`config.mk`:
```
export PLATFORM = ihp-sg13g2
export DESIGN_NAME = spi_pwm_master
export DESIGN_NICKNAME = d
export VERILOG_FILES = /design/src/rtl/spi_pwm_master.sv
export SDC_FILE = /design/constraint.sdc
export NUM_CORES = 1
export LEC_CHECK = 0
export BUFFER_PORTS_ARGS = -buffer_cell sg13g2_buf_2
export CAP_MARGIN = 10
export CORE_MARGIN = 17
export CORE_UTILIZATION = 40
export CTS_CLUSTER_DIAMETER = 40
export DETAILED_ROUTE_END_ITERATION = 8
export GPL_ROUTABILITY_DRIVEN = 0
export GPL_TIMING_DRIVEN = 0
export HOLD_SLACK_MARGIN = 0.06
export PLACE_DENSITY = 0.64
export SETUP_SLACK_MARGIN = 0.1
export SKIP_LAST_GASP = 1
export SYNTH_ARGS = -nofsm -noshare
export SYNTH_HDL_FRONTEND = slang
export SYNTH_SLANG_ARGS = --single-unit
```
`constraint.sdc`:
```
create_clock -name MainCLK -period 1.2 [get_ports MainCLK]
set_input_delay 0.36 -clock MainCLK [delete_from_list [all_inputs] [get_ports MainCLK]]
set_output_delay 0.36 -clock MainCLK [all_outputs]
set_load 0.005 [all_outputs]
```
`src/rtl/spi_pwm_master.sv`:
```
// SPI mode-0 master for a register-mapped port expander: one CS-low frame per
// accepted command, MSB-first transmit with simultaneous MSB-first receive.
module spi_pwm_master #(
    parameter int unsigned CLK_DIV    = 4,
    parameter int unsigned FRAME_BITS = 16
) (
    input  logic                  MainCLK,
    input  logic                  RST,
    input  logic                  cmd_valid,
    output logic                  cmd_ready,
    input  logic [FRAME_BITS-1:0] cmd_data,
    output logic                  CS,
    output logic                  SCLK,
    output logic                  MOSI,
    input  logic                  MISO,
    output logic [FRAME_BITS-1:0] rx_data,
    output logic                  rx_valid,
    output logic                  busy
);

    localparam int unsigned DIV_W = (CLK_DIV > 1) ? $clog2(CLK_DIV) : 1;
    localparam int unsigned BIT_W = (FRAME_BITS > 1) ? $clog2(FRAME_BITS) : 1;
    localparam logic [DIV_W-1:0] DIV_LAST = DIV_W'(CLK_DIV - 1);
    localparam logic [BIT_W-1:0] BIT_LAST = BIT_W'(FRAME_BITS - 1);

    typedef enum logic [2:0] {
        IDLE,
        LEAD,
        SHIFT,
        TRAIL,
        GAP
    } state_t;

    state_t                  state_q, state_d;
    logic [DIV_W-1:0]        div_q, div_d;
    logic [BIT_W-1:0]        bit_q, bit_d;
    logic [FRAME_BITS-1:0]   tx_sr_q, tx_sr_d;
    logic [FRAME_BITS-1:0]   rx_sr_q, rx_sr_d;
    logic [FRAME_BITS-1:0]   rx_data_q, rx_data_d;
    logic                    cs_q, cs_d;
    logic                    sclk_q, sclk_d;
    logic                    mosi_q, mosi_d;
    logic                    rx_valid_q, rx_valid_d;
    logic                    ready_q, ready_d;
    logic                    busy_q, busy_d;
    logic                    div_end;
    logic                    bit_end;

    assign div_end = (div_q == DIV_LAST);
    assign bit_end = (bit_q == BIT_LAST);

    // State and output registers; reset aborts any frame in flight.
    always_ff @(posedge MainCLK) begin
        if (RST) begin
            state_q    <= IDLE;
            div_q      <= '0;
            bit_q      <= '0;
            tx_sr_q    <= '0;
            rx_sr_q    <= '0;
            rx_data_q  <= '0;
            cs_q       <= 1'b1;
            sclk_q     <= 1'b0;
            mosi_q     <= 1'b0;
            rx_valid_q <= 1'b0;
            ready_q    <= 1'b1;
            busy_q     <= 1'b0;
        end else begin
            state_q    <= state_d;
            div_q      <= div_d;
            bit_q      <= bit_d;
            tx_sr_q    <= tx_sr_d;
            rx_sr_q    <= rx_sr_d;
            rx_data_q  <= rx_data_d;
            cs_q       <= cs_d;
            sclk_q     <= sclk_d;
            mosi_q     <= mosi_d;
            rx_valid_q <= rx_valid_d;
            ready_q    <= ready_d;
            busy_q     <= busy_d;
        end
    end

    // Next-state and next-output logic.
    always_comb begin
        state_d    = state_q;
        div_d      = div_q;
        bit_d      = bit_q;
        tx_sr_d    = tx_sr_q;
        rx_sr_d    = rx_sr_q;
        rx_data_d  = rx_data_q;
        cs_d       = cs_q;
        sclk_d     = sclk_q;
        mosi_d     = mosi_q;
        rx_valid_d = 1'b0;
        ready_d    = ready_q;
        busy_d     = busy_q;

        case (state_q)
            IDLE: begin
                if (cmd_valid) begin
                    tx_sr_d = cmd_data;
                    mosi_d  = cmd_data[FRAME_BITS-1];
                    cs_d    = 1'b0;
                    ready_d = 1'b0;
                    busy_d  = 1'b1;
                    div_d   = '0;
                    bit_d   = '0;
                    state_d = LEAD;
                end
            end

            LEAD: begin
                if (div_end) begin
                    div_d   = '0;
                    sclk_d  = 1'b1;
                    rx_sr_d = {rx_sr_q[FRAME_BITS-2:0], MISO};
                    state_d = SHIFT;
                end else begin
                    div_d = div_q + DIV_W'(1);
                end
            end

            // High phase ends with a falling edge; low phase ends with the next rise or TRAIL.
            SHIFT: begin
                if (div_end) begin
                    div_d = '0;
                    if (sclk_q) begin
                        sclk_d = 1'b0;
                        if (bit_end) begin
                            mosi_d = 1'b0;
                        end else begin
                            tx_sr_d = {tx_sr_q[FRAME_BITS-2:0], 1'b0};
                            mosi_d  = tx_sr_q[FRAME_BITS-2];
                        end
                    end else if (bit_end) begin
                        state_d = TRAIL;
                    end else begin
                        sclk_d  = 1'b1;
                        bit_d   = bit_q + BIT_W'(1);
                        rx_sr_d = {rx_sr_q[FRAME_BITS-2:0], MISO};
                    end
                end else begin
                    div_d = div_q + DIV_W'(1);
                end
            end

            TRAIL: begin
                if (div_end) begin
                    div_d      = '0;
                    cs_d       = 1'b1;
                    rx_data_d  = rx_sr_q;
                    rx_valid_d = 1'b1;
                    state_d    = GAP;
                end else begin
                    div_d = div_q + DIV_W'(1);
                end
            end

            GAP: begin
                if (div_end) begin
                    div_d   = '0;
                    ready_d = 1'b1;
                    busy_d  = 1'b0;
                    state_d = IDLE;
                end else begin
                    div_d = div_q + DIV_W'(1);
                end
            end

            default: begin
                state_d = IDLE;
                div_d   = '0;
                bit_d   = '0;
                cs_d    = 1'b1;
                sclk_d  = 1'b0;
                mosi_d  = 1'b0;
                ready_d = 1'b1;
                busy_d  = 1'b0;
            end
        endcase
    end

    assign cmd_ready = ready_q;
    assign busy      = busy_q;
    assign CS        = cs_q;
    assign SCLK      = sclk_q;
    assign MOSI      = mosi_q;
    assign rx_data   = rx_data_q;
    assign rx_valid  = rx_valid_q;

endmodule

```
* Yosys cells after proc, flatten, opt, wreduce, memory -nomap -nowiden
Cells that the tools add are included.
** Word-level totals
- Flip-flop bits (word level) :: 62
- Word-level logic and storage cells :: 95
- Bits of input ports :: 20
- Memories :: 0
- Bits in latches :: 0
- Bits in writable memories :: 0
- Memory bits (read-only) :: 0
- Output and inout bits :: 22
** Cells by class
- Divide/modulo/power cells :: 0
- Shifts and indexed selects :: 0
- Mux-type cells :: 43
- $lt $le $gt $ge :: 0
- Add/subtract/negate cells :: 2
- Equality and inequality tests :: 15
- Bitwise logic cells :: 5
- Reductions and logical operators :: 18
- Multipliers :: 0
** Operators with widths (count)
- 2-to-1 mux 16 bit :: 4
- 2-to-1 mux 15 bit :: 4
- one-hot mux 16 bit (2 select lines) :: 1
- one-hot mux 15 bit (2 select lines) :: 1
- 2-to-1 mux 3 bit :: 7
- != test 2 bit, second input constant :: 9
- 2-to-1 mux 4 bit :: 4
- one-hot mux 1 bit (3 select lines) :: 5
- one-hot mux 3 bit (5 select lines) :: 1
- AND reduction 5 bit :: 3
- 2-to-1 mux 1 bit :: 12
- one-hot mux 4 bit (3 select lines) :: 1
- OR reduction 3 bit :: 4
- AND reduction 3 bit :: 3
- AND reduction 7 bit :: 1
- equality test 3 x 2 -> 1 bit, second input constant :: 2
- inverter 1 bit :: 5
- adder 4 x 1 -> 4 bit, second input constant :: 1
- equality test 4 bit, second input constant :: 1
- 2-to-1 mux 2 bit :: 2
- one-hot mux 2 bit (2 select lines) :: 1
- AND reduction 4 bit :: 1
- nonzero test 2 bit :: 2
- OR reduction 4 bit :: 1
- 7 further kinds :: 7

* Longest topological paths before layout
Gate-level depths: netlist (run 1).
- Depth after elaboration :: 5
- Gate-level depth with buffers :: 7
- Gate-level depth less buffers :: 4

* Worst setup path after synthesis (run 1)
Ideal clock, no wire load.
- Path kind :: flip-flop to flip-flop
- Start :: register bit_q[1]
- End :: register tx_sr_q[11]
- Arrival :: 0.967 ns
- Setup time :: 0.122 ns
- Required time :: 1.078 ns
- Clock period less this slack :: 1.089 ns
- Buffers on the path :: 1
- Cell stages (with the launch flop) :: 6
- Path slack :: 0.111 ns
- Cell sequence :: dfrbpq_1 -> nand4_1 -> a21oi_2 -> nand2b_2 -> buf_8 -> mux2_1
** On the way
- Longest elaborated chain between the ends :: 3
** Ends and longest elaborated chain
- start: declaration :: line 36 : logic [BIT_W-1:0] bit_q, bit_d;
- start signal: assignment :: line 70 : bit_q <= bit_d;
- equality test 4 bit :: line 50 : assign bit_end = (bit_q == BIT_LAST);
- != test 2 bit (no source line)
- AND reduction 5 bit (no source line)
- end signal: assignment :: line 71 : tx_sr_q <= tx_sr_d;
- end: declaration :: line 37 : logic [FRAME_BITS-1:0] tx_sr_q, tx_sr_d;
Every way passes these cells.
A chain may end at the register's enable or synchronous reset.

* Final worst setup path (run 1)
- Start :: register state_q[1]
- End :: register tx_sr_q[13]
** On the way
- Longest elaborated chain between the ends :: 3
- Elaborated cells between the ends (all ways) :: 9
- Those cells by class :: 5 x eq/ne; 1 x mux; 3 x reduce/logical
** Ends and longest elaborated chain
- start: declaration :: line 34 : state_t state_q, state_d;
- start signal: assignment :: line 68 : state_q <= state_d;
- equality test 3 x 2 -> 1 bit / zero test 3 bit (equally long branches) :: line 98 : case (state_q)
- != test 2 bit (no source line) / nonzero test 2 bit (equally long branches)
- AND reduction 5 bit (no source line)
Several ways; a longest one is shown, not always the timed one.

==> flow_summary_export.csv, run 1 <==
group,metric,value,unit
run_status,outcome,"finished with violations",
run_status,violations,"max-fanout violations",
global_routing,grt_max_degree,17,
critical_path,arrival,1.36,ns
critical_path,crit_path_start_kind,"register",
detailed_routing,viasPerCell,6.006,
critical_path,critPathTopFamily,"simple AND/OR/NAND/NOR gates",
floorplan,initial_core_util,41.45,%
floorplan,rows,33,
sta,whs,0.2386,ns
finish,fillers,861,
critical_path,critical_path_class,"register to register",
clock_network,clock_path_buffers,2,
worst_hold_path,min_path_type,"input port to register",
detailed_routing,drt_iter0_markers,160,
sta,fin_crit,1.147,ns
finish,final_common_cell,"tiehi",
global_routing,grtUsagemetal3,12.39,%
finish,finalCoreUtilization,58.46,%
finish,layout.nets,654,
power,p_switching,839.8,µW
sta,finalCritPeriodShare,95.57,%
place,portBuffers,40,
clock_network,cts.sinks,62,
power,clock_power_share,32.9,%
clock_network,cts_tree,"done",
detailed_routing,drt_pass1_iterations,4,
yosys,yosys_register_bits,62,
global_routing,grt_first_pass_wirelength,23700,µm
yosys,postSynthCellCount,439,
place,place_hpwl,10520,µm
clock_network,path_clk_slew,0.03,ns
sta,worst_pin_slew,0.2520,ns
place,place_ws,-0.3585,ns
clock_network,cts_buffers,17,
sta,fin_tns_setup,0,ns
power,p_per_area,525.4,nW/µm²
global_routing,busiest_layer,"Metal2",
global_routing,grt.metal2_usage,20.01,%
power,swShare,17.10,%
job,maxCapViolCount,0,
sta,drv_fanout,1,
detailed_routing,routed_wl,15410,µm
sta,slew_violations,0,
power,combPwrFrac,8.4,%
yosys,synth.avg_cell_area,15.09,µm²
clock_network,htreeDepth,4,
sta,setup_violations,0,
critical_path,path_buf_inv,3,
power,internal_power,4070,µW
floorplan,ioPinCount,42,
global_routing,grt_pass1_vias,3774,
yosys,yosys_warnings,1,
global_routing,gr-total-overflow,0,
global_routing,track_usage,7.886,%
floorplan,tap_cells,0,
power,cellLeakagePower,0.4750,µW
yosys,synthesis.area,6626,µm²
critical_path,slowest_delay,0.21,ns
finish,antenna_cells,0,
global_routing,grtUsagemetal4,0,%
critical_path,cp_max_fo,8,
critical_path,critPathRequiredTime,1.41,ns
floorplan,die_w,162.7,µm
floorplan,core_area,15990,µm²
detailed_routing,drc,0,
yosys,synth_seq_area_share,45.84,%
sta,clock_skew,0.003722,ns
sta,max_slew_margin,89.95,%
detailed_routing,vias,3808,
floorplan,dieArea,26470,µm²
sta,worst_slack,0.05310,ns
finish,layout_common_cells,"tiehi (62), buf_2 (60), buf_1 (56)",
finish,drive_above_1_share,28.39,%
global_routing,antenna_found_initial,0,
power,ir_drop,4.104,mV
critical_path,crit_chain,"buf_4 > and4_1 > a21oi_2 > nand2b_2 > buf_8 > buf_16 > mux2_1",
sta,rsz0062_at_grt,"yes",
clock_network,cts_root_buffer,"buf_4",
floorplan,fp.dieH,162.7,µm
sta,fmax,871.9,MHz
detailed_routing,ant_nets,0,
detailed_routing,routedWlPerCell,24.30,µm
sta,finalHoldViolations,0,
critical_path,cpMaxStageDelayCell,"and4_1",
finish,syn_to_final_growth,41.05,%
power,seq_power_share,58.7,%
clock_network,worstSkewPairLatency,0.33,ns
yosys,synthDistinctLibCells,34,
critical_path,end_kind,"register",
==> layer usage <==
metal	wire, µm	vias to the layer above
Metal1	-	1922
Metal2	7827	1728
Metal3	6669	158
Metal4	910	0
Metal5	0	-
==> path summary, 6_finish.rpt <==
path | to | start | slack (ns) | cells past startpoint
max reg2reg | tx_sr_q[13] | state_q[1] | 0.05 | 7
min | tx_sr_q[0] | cmd_data[0] | 0.24 | 3
min reg2reg | rx_data[10] | rx_data[10] | 0.29 | 2
max | tx_sr_q[13] | state_q[1] | 0.05 | 7
==> what timing repair did <==
item	CTS	global route
endpoints found under the setup margin	58	54
gates resized for setup	83	75
hold buffers	0	0
pin swaps	13	35
gates cloned	0	0
setup buffers	20	16
==> registers in the layout, summed over array words and instances (netlist names) <==
signal / cells
state_q: 3
cmd_ready: 1
div_q: 2
SCLK: 1
rx_valid: 1
rx_data: 16
busy: 1
CS: 1
MOSI: 1
rx_sr_q: 16
bit_q: 4
tx_sr_q: 15
==> cells in the mapped netlist <==
cell type / instances / share of area (%)
a21o_1: 3 / 0.58
a21oi_1: 61 / 8.4
a21oi_2: 1 / 0.22
a221oi_1: 3 / 0.66
a22oi_1: 4 / 0.65
and2_1: 1 / 0.14
and3_1: 2 / 0.38
and4_1: 1 / 0.22
and4_2: 1 / 0.25
buf_1: 30 / 3.3
buf_2: 7 / 0.96
buf_8: 5 / 1.8
dfrbpq_1: 62 / 46
inv_1: 26 / 2.1
mux2_1: 10 / 2.7
mux2_2: 4 / 1.2
nand2_1: 42 / 4.6
nand2b_1: 5 / 0.68
nand2b_2: 1 / 0.22
nand3_1: 53 / 7.3
nand3b_1: 3 / 0.58
nand4_1: 3 / 0.49
nor2_1: 21 / 2.3
nor2_2: 3 / 0.49
nor2b_1: 20 / 2.7
nor3_1: 3 / 0.41
nor4_1: 18 / 3.0
o21ai_1: 22 / 3.0
or2_1: 3 / 0.41
or3_1: 1 / 0.19
or4_1: 16 / 3.5
tiehi: 1 / 0.11
xnor2_1: 2 / 0.44
xor2_1: 1 / 0.22
==> area by class of cell <==
cell class,instances,area (µm²),share of cell area (%)
Buffer,42,546.1,5.844
Tie cell,62,450.0,4.815
Inverter,26,141.5,1.514
Clock inverter,2,10.89,0.1165
Sequential cell,62,3054,32.67
Multi-Input combinational cell,308,3315,35.47
Timing Repair Buffer,115,1437,15.38
Clock buffer,17,391.9,4.193
==> tightest hold or removal path, delay by kind of cell <==
kind                   cells  cell delay, ns
AO/OA/AOI/OAI              1            0.07
AND/OR/NAND/NOR            1            0.04
buffers and inverters      1            0.06
==> logic make-up (layout without fill, tap and decap cells) <==
logic type | count (synthesis) | count (layout) | synth area share, %
simple gates | 197 | 197 | 27.82
compound gates | 94 | 94 | 13.47
buf+inv | 68 | 202 | 8.160
flops | 62 | 62 | 45.84
mux | 14 | 14 | 3.943
xor+xnor | 3 | 3 | 0.6572
other cells | 1 | 62 | 0.1095
==> power groups by stage <==
stage | sequential [µW] | clock [µW] | combinational (µW)
final | 2880 | 1620 | 412
after floorplan | 2900 | 0 | 205
after detailed placement | 2910 | 0 | 308
after global routing | 2880 | 1750 | 448
after global placement | 2900 | 0 | 282
after CTS | 2880 | 1660 | 369
==> stage by stage <==
step,power (µW),area [µm²],cells
6_report,4910,9346,634
5_1_grt,5085,9346,634
4_1_cts,4907,8744,618
3_5_place_dp,3213,7715,579
3_3_place_gp,3187,7432,540
2_1_floorplan,3105,7069,500
No activity file was read; power rests on OpenSTA's default activity.
==> run 2, diff against run 1 <==
CORE_MARGIN = 20   (was 17)
HOLD_SLACK_MARGIN = 0.08   (was 0.06)
==> run 2 against run 1 <==
- the flow still finishes with violations (max-fanout violations)
- global-route usage decreased by 0.91 points
- clock skew about the same
- critical path depth increased by 3
- clock-buffer cell count unchanged
- sequential power about the same
- combinational power decreased by 2%
- utilization decreased by 0.78 points
- non-clock buffer count increased by 5
==> flow_summary_export.csv, run 2 (synthesis gave the netlist of run 1 again) <==
group,metric,value,unit
floorplan,core_area,15990,µm²
finish,antenna_cells,0,
floorplan,die_w,168.7,µm
detailed_routing,drt_iter0_markers,152,
critical_path,end_kind,"register",
global_routing,gr-total-overflow,0,
floorplan,ioPinCount,42,
global_routing,grt_first_pass_wirelength,22820,µm
sta,slew_violations,0,
power,ir_drop,8.176,mV
power,total_power,4903,µW
clock_network,cts_root_buffer,"buf_4",
power,p_per_area,531.7,nW/µm²
sta,finalHoldViolations,0,
place,place_area,7715,µm²
sta,rsz0062_at_grt,"yes",
global_routing,track_usage,6.981,%
critical_path,r2r-start,"div_q[0]",
critical_path,arrival,1.33,ns
finish,syn_to_final_growth,39.16,%
power,cellLeakagePower,0.4816,µW
sta,fmax,884.0,MHz
finish,finalCoreUtilization,57.68,%
critical_path,critPathRequiredTime,1.40,ns
global_routing,grt_pass1_vias,3718,
sta,finalCritPeriodShare,94.27,%
critical_path,cp_max_fo,6,
floorplan,initial_core_util,41.45,%
finish,fillers,871,
critical_path,reg2regPathDepth,10,
clock_network,cts_buffers,17,
detailed_routing,ant_nets,0,
finish,fin_area,9221,µm²
sta,setup_violations,0,
worst_hold_path,min_path_type,"input port to register",
critical_path,critical_path_class,"register to register",
clock_network,cts_tree,"done",
clock_network,cts.sinks,62,
sta,fin_crit,1.131,ns
finish,drive_above_1_share,25.67,%
job,maxCapViolCount,0,
sta,worst_pin_slew,0.2522,ns
clock_network,worstSkewPairLatency,0.33,ns
sta,max_slew_margin,89.94,%
floorplan,tap_cells,0,
worst_hold_path,min_from,"cmd_data[0]",
detailed_routing,vias,3705,
clock_network,clock_path_buffers,2,
detailed_routing,drc,0,
clock_network,htreeDepth,4,
worst_hold_path,hold_depth,3,
critical_path,reg2reg_slack,0.07,ns
clock_network,path_clk_slew,0.03,ns
critical_path,crit_path_start_kind,"register",
sta,worst_slack,0.06881,ns
critical_path,r2r-end,"tx_sr_q[0]",
floorplan,dieArea,28460,µm²
sta,clock_skew,0.004094,ns
sta,drv_fanout,1,
place,place_ws,-0.3782,ns
worst_hold_path,min_to,"tx_sr_q[0]",
finish,layout.nets,659,
place,place_hpwl,10600,µm
global_routing,grt_max_degree,17,
run_status,violations,"max-fanout violations",
finish,final_common_cell,"buf_1",
detailed_routing,routed_wl,15160,µm
floorplan,fp.dieH,168.7,µm
detailed_routing,drt_pass1_iterations,4,
place,portBuffers,40,
sta,whs,0.2425,ns
detailed_routing,routedWlPerCell,23.73,µm
global_routing,antenna_found_initial,0,
run_status,outcome,"finished with violations",
floorplan,rows,33,
finish,layout_common_cells,"buf_1 (63), tiehi (62), buf_2 (62)",
detailed_routing,viasPerCell,5.798,
## run 2: cell types whose count changed in the layout (fill, tap and decap cells not counted), moves of 4 or more
cell     change
a21oi_1      +6
a21oi_2      -6
buf_1        +7
buf_4        -4
nand2_1      +6
nand2_2      -6
## run 2: stage by stage
stage / std cells / TNS [ns]
finish: 639 / 0
global route: 639 / 0
CTS: 618 / 0
detailed placement: 579 / -11.02
global placement: 540 / -4.313
floorplan: 500 / 0
## run 2: worst max path at each step
stage          slack [ns]          end  cells after the start      from
2_1_floorplan        0.11  tx_sr_q[11]                      5  bit_q[1]
3_3_place_gp        -0.14   tx_sr_q[4]                      5  bit_q[1]
3_5_place_dp        -0.38   tx_sr_q[4]                      6  bit_q[1]
4_1_cts              0.08  tx_sr_q[13]                      8  div_q[0]
5_1_grt             0.006         MOSI                      9  div_q[0]
6_report             0.07   tx_sr_q[0]                     10  div_q[0]
## run 2: area by class of cell
| type | instances | area, µm² | share of cell area, % |
|---|---|---|---|
| multi-input cells | 308 | 3242 | 35.16 |
| inverters | 26 | 141.5 | 1.535 |
| tie cells | 62 | 450.0 | 4.880 |
| clock buffers | 17 | 391.9 | 4.250 |
| plain buffers | 42 | 529.8 | 5.746 |
| flip-flops and latches | 62 | 3055 | 33.14 |
| clock inverters | 2 | 10.89 | 0.1181 |
| repair buffers | 120 | 1399 | 15.17 |
## run 2: report_power, final
group	total [µW]	internal (µW)	switching, µW
logic	404	196	208
registers	2880	2860	20.6
clock network	1620	1010	610
total	4900	4060	838
## run 2: worst max-delay path, cell delays in order (launching register included)
cell and delay [ns]:
dfrbpq_2 0.19, buf_8 0.07, buf_16 0.06, and4_1 0.16
a21oi_2 0.08, buf_1 0.08, buf_2 0.08, buf_1 0.06
buf_1 0.06, o21ai_1 0.08, a21oi_1 0.08
## run 2: repair_timing
item / 4_1_cts / 5_1_grt
gates resized for setup: 84 / 50
endpoints found under the setup margin: 58 / 46
setup buffers: 20 / 21
pin swaps: 12 / 25
hold buffers: 0 / 0
## run 2: layer usage
layer / wire length (µm) / track usage, %
Metal5: 0 / 0
Metal2: 7801 / 17.24
Metal3: 6671 / 11.23
Metal4: 689 / 0.1767
==> run 3, diff against run 2 <==
MAX_ROUTING_LAYER = Metal4   (was default)
==> run 3 against run 2 <==
- the flow still finishes with violations (max-fanout violations)
- first-iteration DRC count grew 28%
- total power up 0.23%
- sequential share of layout area down 0.20 points
- critical path depth shrank 2
- worst hold slack barely moved
- flip-flop and latch count unchanged
- final cell count is 0.47% higher
- clock-buffer cell count unchanged
- wire length increased by 1.0%
- critical path type unchanged
==> flow_summary_export.csv, run 3 (synthesis gave the netlist of run 1 again) <==
group,metric,value,unit
run_status,outcome,"finished with violations",
run_status,violations,"max-fanout violations",
global_routing,gr-total-overflow,0,
sta,slew_violations,0,
power,swShare,17.04,%
clock_network,cts_hold_buffers,0,
global_routing,antenna_found_initial,0,
floorplan,core_area,15990,µm²
critical_path,end_kind,"register",
critical_path,reg2regPathDepth,8,
power,clock_power_share,32.8,%
clock_network,cts.sinks,62,
global_routing,grt_pass1_vias,3757,
place,place_hpwl,10600,µm
finish,final_common_cell,"buf_1",
floorplan,initial_core_util,41.45,%
critical_path,r2r-start,"div_q[0]",
detailed_routing,viasPerCell,5.826,
finish,antenna_cells,0,
global_routing,grt.metal2_usage,17.19,%
worst_hold_path,min_path_type,"input port to register",
worst_hold_path,min_from,"cmd_data[0]",
finish,layout_common_cells,"buf_1 (67), tiehi (62), buf_2 (59)",
finish,stdcell_count,642,
sta,max_slew_margin,90.09,%
critical_path,critPathRequiredTime,1.41,ns
critical_path,crit_chain,"buf_8 > buf_16 > and4_1 > a21oi_2 > nand2b_2 > buf_8 > buf_16 > mux2_1",
finish,drive_above_1_share,25.23,%
finish,layout.nets,662,
global_routing,grt_max_degree,17,
floorplan,die_w,168.7,µm
worst_hold_path,hold_depth,3,
critical_path,reg2reg_slack,0.06,ns
sta,rsz0062_at_grt,"yes",
critical_path,cp_max_fo,8,
global_routing,grt_first_pass_wirelength,22830,µm
floorplan,rows,33,
clock_network,worstSkewPairLatency,0.33,ns
detailed_routing,drt_pass1_iterations,4,
finish,syn_to_final_growth,40.01,%
clock_network,htreeDepth,4,
global_routing,busiest_layer,"Metal2",
job,maxCapViolCount,0,
floorplan,fp.dieH,168.7,µm
critical_path,crit_path_start_kind,"register",
critical_path,critical_path_class,"register to register",
critical_path,cpMaxStageDelayCell,"dfrbpq_2",
sta,fin_crit,1.143,ns
place,place_area,7715,µm²
sta,worst_slack,0.05739,ns
clock_network,cts_buffers,17,
place,post-place-cells,579,
power,p_per_area,529.7,nW/µm²
sta,drv_fanout,1,
sta,setup_violations,0,
floorplan,dieArea,28460,µm²
power,ir_drop,7.532,mV
power,seq_power_share,58.6,%
sta,clock_skew,0.005947,ns
detailed_routing,drt_iter0_markers,194,
worst_hold_path,min_to,"tx_sr_q[0]",
floorplan,ioPinCount,42,
detailed_routing,vias,3740,
detailed_routing,routedWlPerCell,23.85,µm
power,internal_power,4076,µW
floorplan,tap_cells,0,
sta,fmax,875.2,MHz
power,combPwrFrac,8.5,%
place,portBuffers,40,
critical_path,r2r-end,"tx_sr_q[13]",
sta,finalCritPeriodShare,95.22,%
sta,worst_pin_slew,0.2485,ns
clock_network,cts_root_buffer,"buf_4",
clock_network,cts_tree,"done",
clock_network,path_clk_slew,0.03,ns
detailed_routing,routed_wl,15310,µm
critical_path,worstSetupStartpoint,"div_q[0]",
sta,fin_tns_setup,0,ns
finish,fin_area,9277,µm²
power,p_switching,837.5,µW
sta,finalHoldViolations,0,
global_routing,grtUsagemetal4,0.1767,%
global_routing,track_usage,9.716,%
critical_path,arrival,1.35,ns
global_routing,grtUsagemetal3,11.29,%
clock_network,clock_path_buffers,2,
power,cellLeakagePower,0.4814,µW
detailed_routing,drc,0,
place,place_ws,-0.3782,ns
sta,whs,0.2426,ns
critical_path,slowest_delay,0.19,ns
detailed_routing,ant_nets,0,
-- run 3: changes by cell type in the layout (fill, tap and decap cells not counted), sizes merged --
| cell | change |
|---|---|
| buf | +3 |
-- run 3: worst max path at each step --
stage | endpoint
floorplan | tx_sr_q[11]
global placement | tx_sr_q[4]
detailed placement | tx_sr_q[4]
CTS | tx_sr_q[13]
global route | tx_sr_q[11]
finish | tx_sr_q[13]
-- run 3: worst max-delay path, delay by kind of cell, from the launching register on --
family	cells	cell delay, ns
DFF	1	0.19
muxes	1	0.13
and+or+nand+nor	2	0.32
buffers and inverters	4	0.32
AOI/OAI and AO/OA	1	0.07
-- run 3: through the flow --
| stage | total power [µW] | utilization [%] |
|---|---|---|
| after floorplan | 3105 | - |
| after global placement | 3187 | 46.49 |
| after detailed placement | 3212 | 48.26 |
| after CTS | 4901 | 54.61 |
| after global routing | 5087 | 58.03 |
| final | 4914 | 58.03 |
-- run 3: cell type report --
cell class | count | area (µm²)
Fill cell | 855 | 6710
Multi-Input combinational cell | 308 | 3237
Sequential cell | 62 | 3055
Timing Repair Buffer | 123 | 1464
Buffer | 42 | 526.2
Tie cell | 62 | 450.0
Clock buffer | 17 | 391.9
Inverter | 26 | 141.5
Clock inverter | 2 | 10.89
-- run 3: per-layer routing --
layer | routed length, µm | up-vias
Metal3 | 6719 | 130
Metal5 | 0 | -
Metal2 | 7975 | 1676
Metal4 | 616 | 0
Metal1 | - | 1934
-- run 3: what timing repair did --
action,CTS,global route
gates resized for setup,84,49
setup buffers,20,24
setup endpoints to repair,58,46
endpoints found under the hold margin,0,0
pin swaps,12,25
-- run 3: power by group through the flow --
stage | combinational, µW | sequential (µW) | clock (µW)
after floorplan | 205 | 2900 | 0
final | 419 | 2880 | 1610
after global placement | 282 | 2900 | 0
after CTS | 366 | 2880 | 1650
after global routing | 451 | 2880 | 1750
after detailed placement | 307 | 2910 | 0
